## src/rtl/neuron_sequencer.sv

```systemverilog
// neuron_sequencer: owns one neuron's weight memory port. Loads a weight set
// word by word, then runs a MAC pass over numWeights activations, adds a bias
// and emits one saturated fixed-point result.
module neuron_sequencer #(
    parameter int numWeights   = 16,
    parameter int addressWidth = 4,
    parameter int dataWidth    = 16,
    parameter int fracBits     = 8,
    parameter int accWidth     = 36
) (
    input  logic                    clk,
    input  logic                    rstn,
    input  logic                    loadStart,
    input  logic                    loadValid,
    input  logic [dataWidth-1:0]    loadData,
    output logic                    loadReady,
    output logic                    loadDone,
    input  logic                    start,
    input  logic [dataWidth-1:0]    biasIn,
    input  logic                    inValid,
    input  logic [dataWidth-1:0]    inData,
    output logic                    inReady,
    output logic                    outValid,
    input  logic                    outReady,
    output logic [dataWidth-1:0]    outData,
    output logic                    busy,
    output logic                    memReadEn,
    output logic                    memWriteEn,
    output logic [addressWidth-1:0] memAddr,
    output logic [dataWidth-1:0]    memDataIn,
    input  logic [dataWidth-1:0]    memDataOut
);

    typedef enum logic [1:0] {IDLE, LOAD, RUN, OUT} state_t;

    localparam logic [addressWidth-1:0] LAST = addressWidth'(numWeights - 1);
    // Saturation bounds of the output format, expressed at accumulator width.
    localparam logic signed [accWidth-1:0] SAT_MAX =
        {{(accWidth-dataWidth+1){1'b0}}, {(dataWidth-1){1'b1}}};
    localparam logic signed [accWidth-1:0] SAT_MIN =
        {{(accWidth-dataWidth+1){1'b1}}, {(dataWidth-1){1'b0}}};

    state_t                        state_q;
    logic [addressWidth-1:0]       cnt_q;
    logic signed [accWidth-1:0]    acc_q;
    logic [dataWidth-1:0]          out_q;
    logic                          loadDone_q;

    logic                          cnt_last;
    logic signed [2*dataWidth-1:0] prod;
    logic signed [accWidth-1:0]    acc_d;
    logic signed [accWidth-1:0]    bias_init;
    logic signed [accWidth-1:0]    scaled;
    logic [dataWidth-1:0]          sat_d;

    assign cnt_last  = (cnt_q == LAST);
    assign prod      = $signed(memDataOut) * $signed(inData);
    assign acc_d     = acc_q + {{(accWidth-2*dataWidth){prod[2*dataWidth-1]}}, prod};
    assign bias_init = {{(accWidth-dataWidth){biasIn[dataWidth-1]}}, biasIn} <<< fracBits;
    assign scaled    = acc_d >>> fracBits;

    // Clamp the final sum (including the last product) into the output format.
    always_comb begin
        sat_d = scaled[dataWidth-1:0];
        if (scaled > SAT_MAX)
            sat_d = {1'b0, {(dataWidth-1){1'b1}}};
        else if (scaled < SAT_MIN)
            sat_d = {1'b1, {(dataWidth-1){1'b0}}};
    end

    // Port handshakes and memory controls decode directly from the state register.
    assign loadReady  = (state_q == LOAD);
    assign inReady    = (state_q == RUN);
    assign outValid   = (state_q == OUT);
    assign busy       = (state_q != IDLE);
    assign memWriteEn = (state_q == LOAD) && loadValid;
    assign memReadEn  = (state_q == RUN);
    assign memAddr    = (state_q == LOAD || state_q == RUN) ? cnt_q : '0;
    assign memDataIn  = memWriteEn ? loadData : '0;
    assign outData    = out_q;
    assign loadDone   = loadDone_q;

    // Sequencer FSM: address counter, accumulator, result and done pulse.
    always_ff @(posedge clk or negedge rstn) begin
        if (!rstn) begin
            state_q    <= IDLE;
            cnt_q      <= '0;
            acc_q      <= '0;
            out_q      <= '0;
            loadDone_q <= 1'b0;
        end else begin
            loadDone_q <= 1'b0;
            case (state_q)
                IDLE: begin
                    // loadStart has priority; a simultaneous start is dropped.
                    if (loadStart) begin
                        state_q <= LOAD;
                        cnt_q   <= '0;
                    end else if (start) begin
                        state_q <= RUN;
                        cnt_q   <= '0;
                        acc_q   <= bias_init;
                    end
                end
                LOAD: begin
                    if (loadValid) begin
                        if (cnt_last) begin
                            state_q    <= IDLE;
                            cnt_q      <= '0;
                            loadDone_q <= 1'b1;
                        end else begin
                            cnt_q <= cnt_q + addressWidth'(1);
                        end
                    end
                end
                RUN: begin
                    if (inValid) begin
                        acc_q <= acc_d;
                        if (cnt_last) begin
                            state_q <= OUT;
                            cnt_q   <= '0;
                            out_q   <= sat_d;
                        end else begin
                            cnt_q <= cnt_q + addressWidth'(1);
                        end
                    end
                end
                OUT: begin
                    if (outReady) state_q <= IDLE;
                end
                default: state_q <= IDLE;
            endcase
        end
    end

endmodule

```

## config.mk

```make
export PLATFORM = ihp-sg13g2
export DESIGN_NAME = neuron_sequencer
export DESIGN_NICKNAME = d
export VERILOG_FILES = /design/src/rtl/neuron_sequencer.sv
export SDC_FILE = /design/constraint.sdc
export NUM_CORES = 1
export LEC_CHECK = 0
export BUFFER_PORTS_ARGS = -buffer_cell sg13g2_buf_2
export CAP_MARGIN = 15
export CORE_UTILIZATION = 40
export DETAILED_ROUTE_END_ITERATION = 8
export GPL_TIMING_DRIVEN = 0
export PLACE_DENSITY_LB_ADDON = 0.2
export SETUP_SLACK_MARGIN = 0.5
export SYNTH_ARGS = -nofsm -noshare
export SYNTH_HDL_FRONTEND = slang
export SYNTH_SLANG_ARGS = --single-unit
```

## constraint.sdc

```tcl
create_clock -name clk -period 6.8 [get_ports clk]
set_input_delay 0.34 -clock clk [delete_from_list [all_inputs] [get_ports clk]]
set_output_delay 0.34 -clock clk [all_outputs]
set_load 0.005 [all_outputs]
```

# Yosys cells after proc, flatten, opt, wreduce, memory -nomap -nowiden
# Cells that the tools add are included.
totals:
  reg_bits: 59
  out_inout_bits: 43
  elab_cells: 57
  inputBits: 71
classes:
  n_reduce_logical: 10
  addsub: 2
  n_eq_ne: 12
  mul: 1
  mux: 25
  magnitude_cmp: 2
op_table:
  columns: ["cell", "n"]
  rows:
  - ["$mux W36", 3]
  - ["$pmux W36 S2", 1]
  - ["$mux W16", 3]
  - ["$add A36 B36 Y36", 1]
  - ["$mul A16 B16 Y32", 1]
  - ["$gt A28 B16 Y1 const B", 1]
  - ["$lt A28 B16 Y1 const B", 1]
  - ["$mux W4", 6]
  - ["$mux W2", 7]
  - ["$pmux W4 S3", 1]
  - ["$ne A2 B2 Y1 const B", 4]
  - ["$pmux W2 S4", 1]
  - ["$reduce_and A4 Y1", 2]
  - ["$ne A2 B1 Y1 const B", 3]
  - ["$reduce_and A6 Y1", 1]
  - ["$add A4 B1 Y4 const B", 1]
  - ["$eq A2 B2 Y1 const B", 2]
  - ["$eq A4 B4 Y1 const B", 1]
  - ["$reduce_bool A2 Y1", 2]
  - ["$mux W1", 3]
  - ["$ne A3 B3 Y1 const B", 1]
  - ["$reduce_and A3 Y1", 1]
  - ["$reduce_bool A3 Y1", 1]
  - ["$eq A2 B1 Y1 const B", 1]
  - ["3 further kinds", 3]

# Longest topological paths before layout
# Gate-level depths: netlist (run 1).
depth:
  depth_word: 5
  depth_mapped: 51
  mapped_depth_nobuf: 35

# Least setup slack after synthesis (run 1)
# OpenSTA, ideal clock, no wires.
synth_timing:
  path_type: "input -> register"
  startpoint: "in memDataOut[4]"
  endpoint: "reg out_q[10] (netlist: outData[10])"
  path_buffers: 12
  slack_ns: 1.293
  arrival_ns: 5.380
  stages: 47
  required_ns: 6.673
  setup_ns: 0.127
  path_cell_list: "buf_8 -> buf_8 -> nand2_1 -> xor2_1 -> xor2_1 -> xnor2_1 -> mux2_1 -> buf_1 -> nor2b_1 -> nor4_1 -> xnor2_1 -> mux2_1 -> nand4_1 -> buf_1 -> nand4_1 -> a21o_1 -> nand3b_1 -> buf_2 -> [... 11 more ...] -> a221oi_1 -> nor2b_1 -> buf_4 -> a21oi_1 -> o21ai_1 -> nand3_1 -> and2_1 -> and2_1 -> a21o_1 -> buf_2 -> xnor2_1 -> nor4_1 -> nand3b_1 -> nor4_2 -> buf_8 -> buf_16 -> o21ai_1 -> a22oi_1"
synth_via:
  elab_chain_cells: 5
  elab_cells_between_ends: 6
  classes_between: "add/sub: 1; mul: 1; order compare: 2; mux: 2"
synth_rtl:
  columns: ["item", "line_no", "rtl"]
  rows:
  - ["start, declared", "31", "input logic [dataWidth-1:0] memDataOut"]
  - ["$mul A16 B16 Y32 (*)", "57", "assign prod = $signed(memDataOut) * $signed(inData);"]
  - ["$add A36 B36 Y36 (*)", "58", "assign acc_d = acc_q + {{(accWidth-2*dataWidth){prod[2*dataWidth-1]}}, prod};"]
  - ["$lt A28 B16 Y1", "67", "else if (scaled < SAT_MIN)"]
  - ["$mux W16", "67", null]
  - ["$mux W16 (*)", "65", "if (scaled > SAT_MAX)"]
  - ["end signal, assigned", "122", "out_q <= sat_d;"]
  - ["end, declared", "46", "logic [dataWidth-1:0] out_q;"]
# Every way passes the cells marked *; elsewhere a longest branch is shown, timed or not.
# A chain may end at the register's enable or synchronous reset.

# Final worst setup path (run 1)
layout_timing:
  startpoint: "in memDataOut[0]"
  endpoint: "reg out_q[9] (netlist: outData[9])"
# The elaborated chain is that of the path after synthesis.

==> impl_metrics.py, run 1 <==
metrics = {
    "outcome": {
        "outcome": "complete, but fails checks",
        "violations": "max-fanout violations, negative setup slack",
    },
    "timing": {
        "clock.fmax_mhz": 146,
        "finalSetupViolations": 2,
        "maxSlewViolCount": 0,
        "finClkSkew_ns": 0.0122,
        "finalCritPeriodShare_pct": 101,
        "hold_viol": 0,
        "max_slew.worst_pin.slew_ns": 0.365,
        "min_period_ns": 6.85,
        "rsz0062_at_grt": "true",
        "fanout_violations": 1,
        "finalWorstSetupSlack_ns": -0.0456,
        "max_slew_margin_pct": 85.5,
    },
    "yosys": {
        "syn_nets": 3390,
        "ys_seq_area_share_pct": 7.85,
        "synth-seq-cells": 59,
        "yosys-top-cells-count": "474 x nand2_1, 422 x xnor2_1, 361 x o21ai_1, 222 x nor2_1, 220 x a21oi_1",
        "yosysMostFrequentCell": "nand2_1",
        "synthTopCellsByArea": "xnor2_1 17%, nand2_1 9.3%, o21ai_1 8.9%, dfrbpq_1 7.8%, xor2_1 6.4%",
        "ys_warn_count": 1,
        "netlist_area_um2": 36800,
        "synth.largest_area_cell": "xnor2_1",
        "syn_inst": 3319,
        "synth-main-ff-cell": "dfrbpq_1",
        "syn_area_per_cell_um2": 11.1,
        "yosys.area.top_type_share_pct": 16.6,
        "yosysUniqueCellTypes": 40,
    },
    "detailed_routing": {
        "vias": 23900,
        "vias_per_cell": 6.19,
        "drt_iter0_markers": 1541,
        "ant_nets": 0,
        "drt_first_pass_iters": 5,
        "drc": 0,
        "drt_wl_total_um": 99200,
        "wl_per_cell_um": 25.7,
    },
    "global_routing": {
        "grt-ovfl-total": 0,
        "antenna_found_initial": 0,
        "grt_max_degree": 17,
        "grt_pass1_wl_um": 148000,
        "grt_pass1_vias": 22900,
        "grtUsageTotal_pct": 10.6,
    },
    "critical_path": {
        "endpoint_kind": "flip-flop",
        "r2r_end": "outData[9]",
        "path_class": "in -> reg",
        "critical_path.startpoint_type": "input port",
        "critical-path-max-stage-delay_ns": 0.19,
        "reg2reg_slack_ns": 0.45,
        "arrival_ns": 6.93,
        "reg2reg_from": "acc_q[0]",
        "crit_top_cell": "buf_1",
        "ff2ff_path_depth": 67,
        "worst_path_max_delay_cell": "xnor2_1",
        "crit_path_start": "memDataOut[0]",
        "critPathRequiredTime_ns": 6.89,
        "critPathMaxFanout": 8,
    },
    "floorplanning": {
        "io_pins": 114,
        "row_count": 79,
        "taps": 0,
        "coreArea_um2": 90400,
        "die_w_um": 338,
        "die_area_um2": 115000,
        "fp.dieH_um": 338,
        "initial_core_util_pct": 40.7,
    },
    "hold_path": {
        "hold_depth": 2,
        "hold_path.class": "in -> reg",
        "min_from": "outReady",
        "whs_endpoint": "state_q[1]",
    },
    "placed_design": {
        "portBuffers": 82,
        "dp_hpwl_um": 79600,
        "routabilityCongestion": 0.496,
        "dpl.cell_count": 3553,
        "dp_slack_ns": -1.10,
    },
    "layout": {
        "antenna_cells": 0,
        "final_cells": 3854,
        "regArea_um2": 2890,
        "multi_input_comb_area_um2": 29600,
        "nFillCells": 5784,
        "nets": 3922,
        "synthToLayoutAreaGrowth_pct": 17.7,
        "layout-drive-gt1-share_pct": 13.5,
    },
    "cts": {
        "cts.reportedPaths.clkPinSlew_ns": 0.02,
        "cts.htree.levels": 4,
        "cts_buffers": 17,
        "cts_tree": "built",
        "clockBufferDepth": 2,
        "cts-root-buf": "buf_16",
        "cts.sinks": 59,
        "clk_latency_ns": 0.22,
        "hold_buffers": 0,
    },
    "flow_run": {
        "drv_cap": 0,
    },
}
==> worst max path at each step <==
stage	end	slack, ns	cells past startpoint
2_1_floorplan	outData[10]	1.29	47
3_3_place_gp	outData[5]	-0.0002	43
3_5_place_dp	outData[12]	-1.10	49
4_1_cts	outData[12]	0.49	51
5_1_grt	outData[9]	-0.41	79
6_report	outData[9]	-0.05	77
==> layout by cell type (no fill, tap or decap), types with 3 or more instances in the layout <==
master / count
nand2_1: 461
buf_1: 458
xnor2_1: 422
o21ai_1: 361
buf_2: 221
nor2_1: 216
a21oi_1: 197
xor2_1: 163
inv_1: 116
and2_1: 108
a22oi_1: 102
buf_8: 97
nand3_1: 92
a21o_1: 83
nand2b_1: 82
or2_1: 69
nand4_1: 67
dfrbpq_1: 59
mux2_1: 58
buf_4: 56
a221oi_1: 45
nor2b_1: 44
nor3_1: 40
buf_16: 39
a21oi_2: 35
and3_1: 29
nand2_2: 28
or3_1: 17
nand3b_1: 16
and4_1: 12
nor4_2: 11
nor2_2: 9
inv_2: 8
nor4_1: 8
or4_1: 7
nor3_2: 5
a21o_2: 5
mux2_2: 3
==> logic make-up (layout without fill, tap and decap cells) <==
logic type	count (synthesis)	count (layout)	synth area share [%]
compound gates	828	828	22.6
xor+xnor	585	585	23.1
buf+inv	461	996	12.7
flops	59	59	7.85
mux	61	61	3.01
simple gates	1325	1325	30.8
==> stage by stage <==
| stage | util (%) | instance area [µm²] | hold WS (ns) | TNS (ns) |
|---|---|---|---|---|
| final | 48.0 | 43400 | 0.276 | -0.0605 |
| after global routing | 48.0 | 43400 | 0.255 | -0.899 |
| after CTS | 45.8 | 41400 | 0.250 | 0 |
| after detailed placement | 42.8 | 38700 | 0.289 | -16.67 |
| after global placement | 41.6 | 37600 | 0.286 | -0.000155 |
| after floorplan | - | 36800 | 0.269 | 0 |
==> area by class of cell <==
class                      count  share of cell area [%]
buffer                       341                    9.81
clock buffer                  17                    1.78
clock inverter                 5                  0.0628
inverter                     120                    1.55
multi-input combinational   2799                    68.2
sequential                    59                    6.66
timing repair buffer         513                    11.9
==> layer usage <==
| layer | vias to the layer above | track usage [%] | routed length [µm] |
|---|---|---|---|
| Metal3 | 795 | 17.7 | 44300 |
| Metal4 | 34 | 0.712 | 6900 |
| Metal1 | 12200 | - | - |
| Metal5 | - | 0.0473 | 370 |
| Metal2 | 10800 | 24.8 | 47600 |
==> sequential cells by signal, indices dropped and copies added, names as in the netlist <==
name / flops
acc_q: 36
cnt_q: 4
loadDone: 1
outData: 16
state_q: 2
==> critical path, delay by kind of cell <==
kind / cells / cell delay [ns]
buffers and inverters: 60 / 4.43
AND/OR/NAND/NOR: 3 / 0.22
XOR/XNOR: 9 / 1.35
AO/OA/AOI/OAI: 5 / 0.51
==> what timing repair did <==
item                                    4_1_cts  5_1_grt
setup buffers                               174      105
endpoints found under the setup margin       23       23
pin swaps                                   110      143
resized for setup                           142      169
Power of run 1 is not shown: default switching activity piles up to over one toggle a cycle in this logic, so the estimate is an artifact.
==> inputs of run 2 (changes only) <==
--- a/config.mk
+++ b/config.mk
@@ -11,6 +11,7 @@
 export DETAILED_ROUTE_END_ITERATION = 8
 export GPL_TIMING_DRIVEN = 0
 export PLACE_DENSITY_LB_ADDON = 0.2
+export RECOVER_POWER = 25
 export SETUP_SLACK_MARGIN = 0.5
 export SYNTH_ARGS = -nofsm -noshare
 export SYNTH_HDL_FRONTEND = slang
==> run 2 against run 1 <==
The flow still finishes with violations (max-fanout violations, negative setup slack). Maximum frequency is essentially flat. Count of clock-buffer cells in the layout is the same. Critical path depth unchanged. Core utilization hardly changed. Via count is essentially flat. Routed wire length about the same. Worst setup slack got worse by 0.0048 ns. Non-clock buffer count did not move. Die area did not move. Register-to-register slack barely moved. Critical endpoint unchanged. Sequential share of layout area about the same. Global-route usage stayed put.
==> impl_metrics.py, run 2 (synthesis results as in run 1) <==
metrics = {
    "detailed_routing": {
        "wl_per_cell_um": 25.7,
        "drt_iter0_markers": 1538,
        "drt_first_pass_iters": 5,
        "dr.max_layer_used": "Metal5",
        "drc": 0,
        "vias": 23900,
        "wl_metal3_um": 44300,
        "ant_nets": 0,
        "vias_per_cell": 6.20,
        "metal4WireLength_um": 7020,
        "metal2_length_um": 47500,
        "drt_wl_total_um": 99200,
    },
    "layout": {
        "regMostFlops": "acc_q",
        "antenna_cells": 0,
        "fin_area_um2": 43400,
        "largest_reg_flops": 36,
        "synthToLayoutAreaGrowth_pct": 17.7,
        "nets": 3922,
        "regArea_um2": 2890,
        "layout_commonest_cell": "buf_1",
        "multi_input_comb_area_um2": 29600,
        "nFillCells": 5790,
        "post-route-util_pct": 47.9,
        "layout-drive-gt1-share_pct": 13.3,
        "layout_common_cells": "466 x buf_1, 461 x nand2_1, 422 x xnor2_1, 361 x o21ai_1, 216 x nor2_1",
        "final_cells": 3854,
    },
    "cts": {
        "cts.sinks": 59,
        "cts.reportedPaths.clkPinSlew_ns": 0.02,
        "cts_tree": "built",
        "cts-root-buf": "buf_16",
        "cts.htree.levels": 4,
        "cts_buffers": 17,
        "hold_buffers": 0,
        "clockBufferDepth": 2,
        "clk_latency_ns": 0.22,
    },
    "placed_design": {
        "dp_hpwl_um": 79600,
        "routabilityCongestion": 0.496,
        "dpl.cell_count": 3553,
        "portBuffers": 82,
        "place_area_um2": 38700,
    },
    "critical_path": {
        "critPathMaxFanout": 8,
        "endpoint_kind": "flip-flop",
        "critical-path-max-stage-delay_ns": 0.19,
        "ff2ff_path_depth": 67,
        "critPathRequiredTime_ns": 6.89,
        "reg2reg_slack_ns": 0.44,
        "path_class": "in -> reg",
        "crit_path_start": "memDataOut[0]",
        "reg2reg_from": "acc_q[0]",
        "endpoint": "outData[9]",
        "r2r_end": "outData[9]",
        "worst_path_max_delay_cell": "xnor2_1",
        "critical_path.startpoint_type": "input port",
        "arrival_ns": 6.94,
        "crit_top_cell": "buf_1",
    },
    "global_routing": {
        "grt_pass1_vias": 22900,
        "grt-ovfl-total": 0,
        "grt_pass1_wl_um": 148000,
        "grtUsageTotal_pct": 10.6,
        "grt_max_degree": 17,
        "antenna_found_initial": 0,
    },
    "floorplanning": {
        "die_area_um2": 115000,
        "fp.dieH_um": 338,
        "io_pins": 114,
        "die_w_um": 338,
        "taps": 0,
        "coreArea_um2": 90400,
        "row_count": 79,
        "initial_core_util_pct": 40.7,
    },
    "timing": {
        "rsz0062_at_grt": "true",
        "maxSlewViolCount": 0,
        "max_slew.worst_pin.slew_ns": 0.365,
        "finalWorstSetupSlack_ns": -0.0504,
        "fanout_violations": 1,
        "finalCritPeriodShare_pct": 101,
        "hold_viol": 0,
        "max_slew_margin_pct": 85.5,
        "finalSetupViolations": 2,
        "min_period_ns": 6.85,
        "finClkSkew_ns": 0.0122,
        "clock.fmax_mhz": 146,
    },
    "outcome": {
        "outcome": "complete, but fails checks",
        "violations": "max-fanout violations, negative setup slack",
    },
    "hold_path": {
        "hold_path.class": "in -> reg",
    },
    "flow_run": {
        "drv_cap": 0,
    },
}
[run 2: cell count changes in the layout (fill, tap and decap cells not counted)]
cell | before | now
buf_2 | 221 | 213
buf_1 | 458 | 466
[run 2: stage by stage]
step                setup slack, ns  setup TNS, ns  hold slack [ns]
finish                      -0.0504        -0.0695            0.276
global route                 -0.408         -0.899            0.255
CTS                           0.493              0            0.250
detailed placement            -1.10         -16.67            0.289
global placement          -0.000155      -0.000155            0.286
floorplan                      1.29              0            0.269
[run 2: what timing repair did]
item / CTS / global route
pin swaps: 110 / 143
hold endpoints to repair: 0 / 0
setup endpoints to repair: 23 / 23
setup buffers: 174 / 105
gates resized for setup: 142 / 169
[run 2: metal layers]
metal,vias to the layer above,GRT usage (%)
Metal1,12200,-
Metal3,808,17.7
Metal4,34,0.712
Metal5,-,0.0473
Metal2,10800,24.8
[run 2: cell type report]
| cell class | instances | share of cell area, % |
|---|---|---|
| buffer | 341 | 9.81 |
| inverter | 120 | 1.55 |
| clock buffer | 17 | 1.78 |
| timing repair buffer | 513 | 11.9 |
| sequential | 59 | 6.67 |
| clock inverter | 5 | 0.0628 |
| multi-input combinational | 2799 | 68.2 |
[run 2: worst min-delay path by stage]
stage,cells past startpoint,start,to,slack (ns)
after floorplan,1,acc_q[6],acc_q[6],0.27
after global placement,2,outData[1],outData[1],0.29
after detailed placement,2,outData[1],outData[1],0.29
after CTS,2,outReady,state_q[1],0.25
after global routing,2,outReady,state_q[1],0.26
final,2,outReady,state_q[1],0.28
[run 2: worst max-delay path: cells and delay by family]
family | cells | cell delay (ns)
AND/OR/NAND/NOR | 3 | 0.22
buffers and inverters | 60 | 4.43
XOR/XNOR | 9 | 1.35
AO/OA/AOI/OAI | 5 | 0.51
Power of run 2 is left out for the same reason.
==> inputs of run 3 (changes only) <==
--- a/config.mk
+++ b/config.mk
@@ -10,6 +10,7 @@
 export CORE_UTILIZATION = 40
 export DETAILED_ROUTE_END_ITERATION = 8
 export GPL_TIMING_DRIVEN = 0
+export MAX_ROUTING_LAYER = Metal4
 export PLACE_DENSITY_LB_ADDON = 0.2
 export RECOVER_POWER = 25
 export SETUP_SLACK_MARGIN = 0.5
==> run 3 against run 2 <==
The run still ends with max-fanout violations, negative setup slack unresolved. Maximum frequency shrank 0.42%. Critical path depth shrank 6. Design area grew 0.37%. Highest routed layer is now Metal4.
==> impl_metrics.py, run 3 (synthesis results as in run 1) <==
metrics = {
    "layout": {
        "post-route-util_pct": 48.1,
        "nets": 3934,
        "layout_commonest_cell": "buf_1",
        "antenna_cells": 0,
        "nFillCells": 5776,
        "multi_input_comb_area_um2": 29600,
        "synthToLayoutAreaGrowth_pct": 18.1,
        "largest_reg_flops": 36,
        "regMostFlops": "acc_q",
        "layout-drive-gt1-share_pct": 13.7,
        "layout_common_cells": "470 x buf_1, 456 x nand2_1, 422 x xnor2_1, 361 x o21ai_1, 222 x buf_2",
        "regArea_um2": 2890,
    },
    "timing": {
        "hold_viol": 0,
        "max_slew_margin_pct": 85.1,
        "rsz0062_at_grt": "true",
        "finClkSkew_ns": 0.0225,
        "finalSetupTns_ns": -0.130,
        "finalSetupViolations": 2,
        "maxSlewViolCount": 0,
        "max_slew.worst_pin.slew_ns": 0.373,
        "min_period_ns": 6.88,
        "clock.fmax_mhz": 145,
        "finalWorstSetupSlack_ns": -0.0793,
        "finalCritPeriodShare_pct": 101,
        "fanout_violations": 1,
    },
    "floorplanning": {
        "fp.dieH_um": 338,
        "io_pins": 114,
        "die_area_um2": 115000,
        "initial_core_util_pct": 40.7,
        "taps": 0,
        "die_w_um": 338,
        "row_count": 79,
        "coreArea_um2": 90400,
    },
    "cts": {
        "cts.sinks": 59,
        "clk_latency_ns": 0.22,
        "cts-root-buf": "buf_16",
        "cts.reportedPaths.clkPinSlew_ns": 0.02,
        "clockBufferDepth": 2,
        "cts_tree": "built",
        "cts_buffers": 17,
        "cts.htree.levels": 4,
    },
    "global_routing": {
        "grt_pass1_vias": 23000,
        "grt-ovfl-total": 0,
        "grt_max_degree": 17,
        "grt_pass1_wl_um": 148000,
        "grtUsageTotal_pct": 14.7,
        "antenna_found_initial": 0,
    },
    "detailed_routing": {
        "drt_iter0_markers": 1475,
        "wl_per_cell_um": 25.7,
        "drt_first_pass_iters": 5,
        "ant_nets": 0,
        "vias_per_cell": 6.21,
        "drc": 0,
        "drt_wl_total_um": 99300,
        "wl_metal3_um": 44600,
        "metal4WireLength_um": 7140,
        "vias": 24000,
        "metal2_length_um": 47500,
    },
    "critical_path": {
        "worst_path_max_delay_cell": "a221oi_1",
        "crit_top_cell": "buf_1",
        "endpoint_kind": "flip-flop",
        "critPathRequiredTime_ns": 6.89,
        "critical_path.startpoint_type": "input port",
        "critical-path-max-stage-delay_ns": 0.23,
        "reg2reg_slack_ns": 0.41,
        "reg2reg_from": "acc_q[0]",
        "crit_family": "buffers and inverters",
        "ff2ff_path_depth": 67,
        "arrival_ns": 6.97,
        "critPathMaxFanout": 8,
        "path_buf_inv": 48,
        "r2r_end": "outData[9]",
        "path_class": "in -> reg",
    },
    "hold_path": {
        "hold_depth": 2,
        "hold_path.class": "in -> reg",
        "whs_endpoint": "state_q[1]",
        "min_from": "outReady",
    },
    "placed_design": {
        "routabilityCongestion": 0.613,
        "dp_hpwl_um": 79600,
        "portBuffers": 82,
    },
    "outcome": {
        "outcome": "complete, but fails checks",
        "violations": "max-fanout violations, negative setup slack",
    },
    "flow_run": {
        "drv_cap": 0,
    },
}
run 3: area by class of cell:
class	count	share of cell area [%]
plain buffers	341	9.82
clock buffers	17	1.77
clock inverters	5	0.0625
inverters	120	1.56
multi-input cells	2799	68.0
flip-flops and latches	59	6.64
repair buffers	525	12.1
run 3: worst reg2reg max path: cells and delay by family, from the launching register on:
family / cells / stage delay (ns)
compound gates: 16 / 2.10
xor+xnor: 1 / 0.12
buf+inv: 44 / 3.24
flops: 1 / 0.17
simple gates: 6 / 0.62
run 3: how the worst max path moves through the flow:
stage,slack [ns],cells past startpoint,end,from
2_1_floorplan,1.29,47,outData[10],memDataOut[4]
3_3_place_gp,-0.0002,43,outData[5],memDataOut[12]
3_5_place_dp,-1.10,49,outData[12],memDataOut[8]
4_1_cts,0.49,51,outData[12],inData[10]
5_1_grt,-0.41,76,acc_q[17],memDataOut[6]
6_report,-0.08,71,outData[9],inData[3]
run 3: timing repair:
action / in CTS / in global routing
hold buffers: 0 / 0
setup buffers: 174 / 117
endpoints found under the setup margin: 23 / 22
pin swaps: 110 / 149
gates resized for setup: 142 / 189
run 3: per-stage QoR:
stage                     worst slack [ns]  hold slack [ns]  instance area (µm²)  std cells
after global routing                -0.409            0.228                43500       3866
after global placement           -0.000155            0.286                37600       3401
after CTS                            0.493            0.250                41400       3749
after detailed placement             -1.10            0.289                38700       3553
final                              -0.0793            0.270                43500       3866
after floorplan                       1.29            0.269                36800       3319
run 3: routing by layer:
| layer | global-route usage, % | part of all wire, % |
|---|---|---|
| Metal5 | - | 0 |
| Metal4 | 0.730 | 7.2 |
| Metal3 | 17.7 | 45 |
| Metal2 | 24.9 | 48 |
Power of run 3 is left out for the same reason.
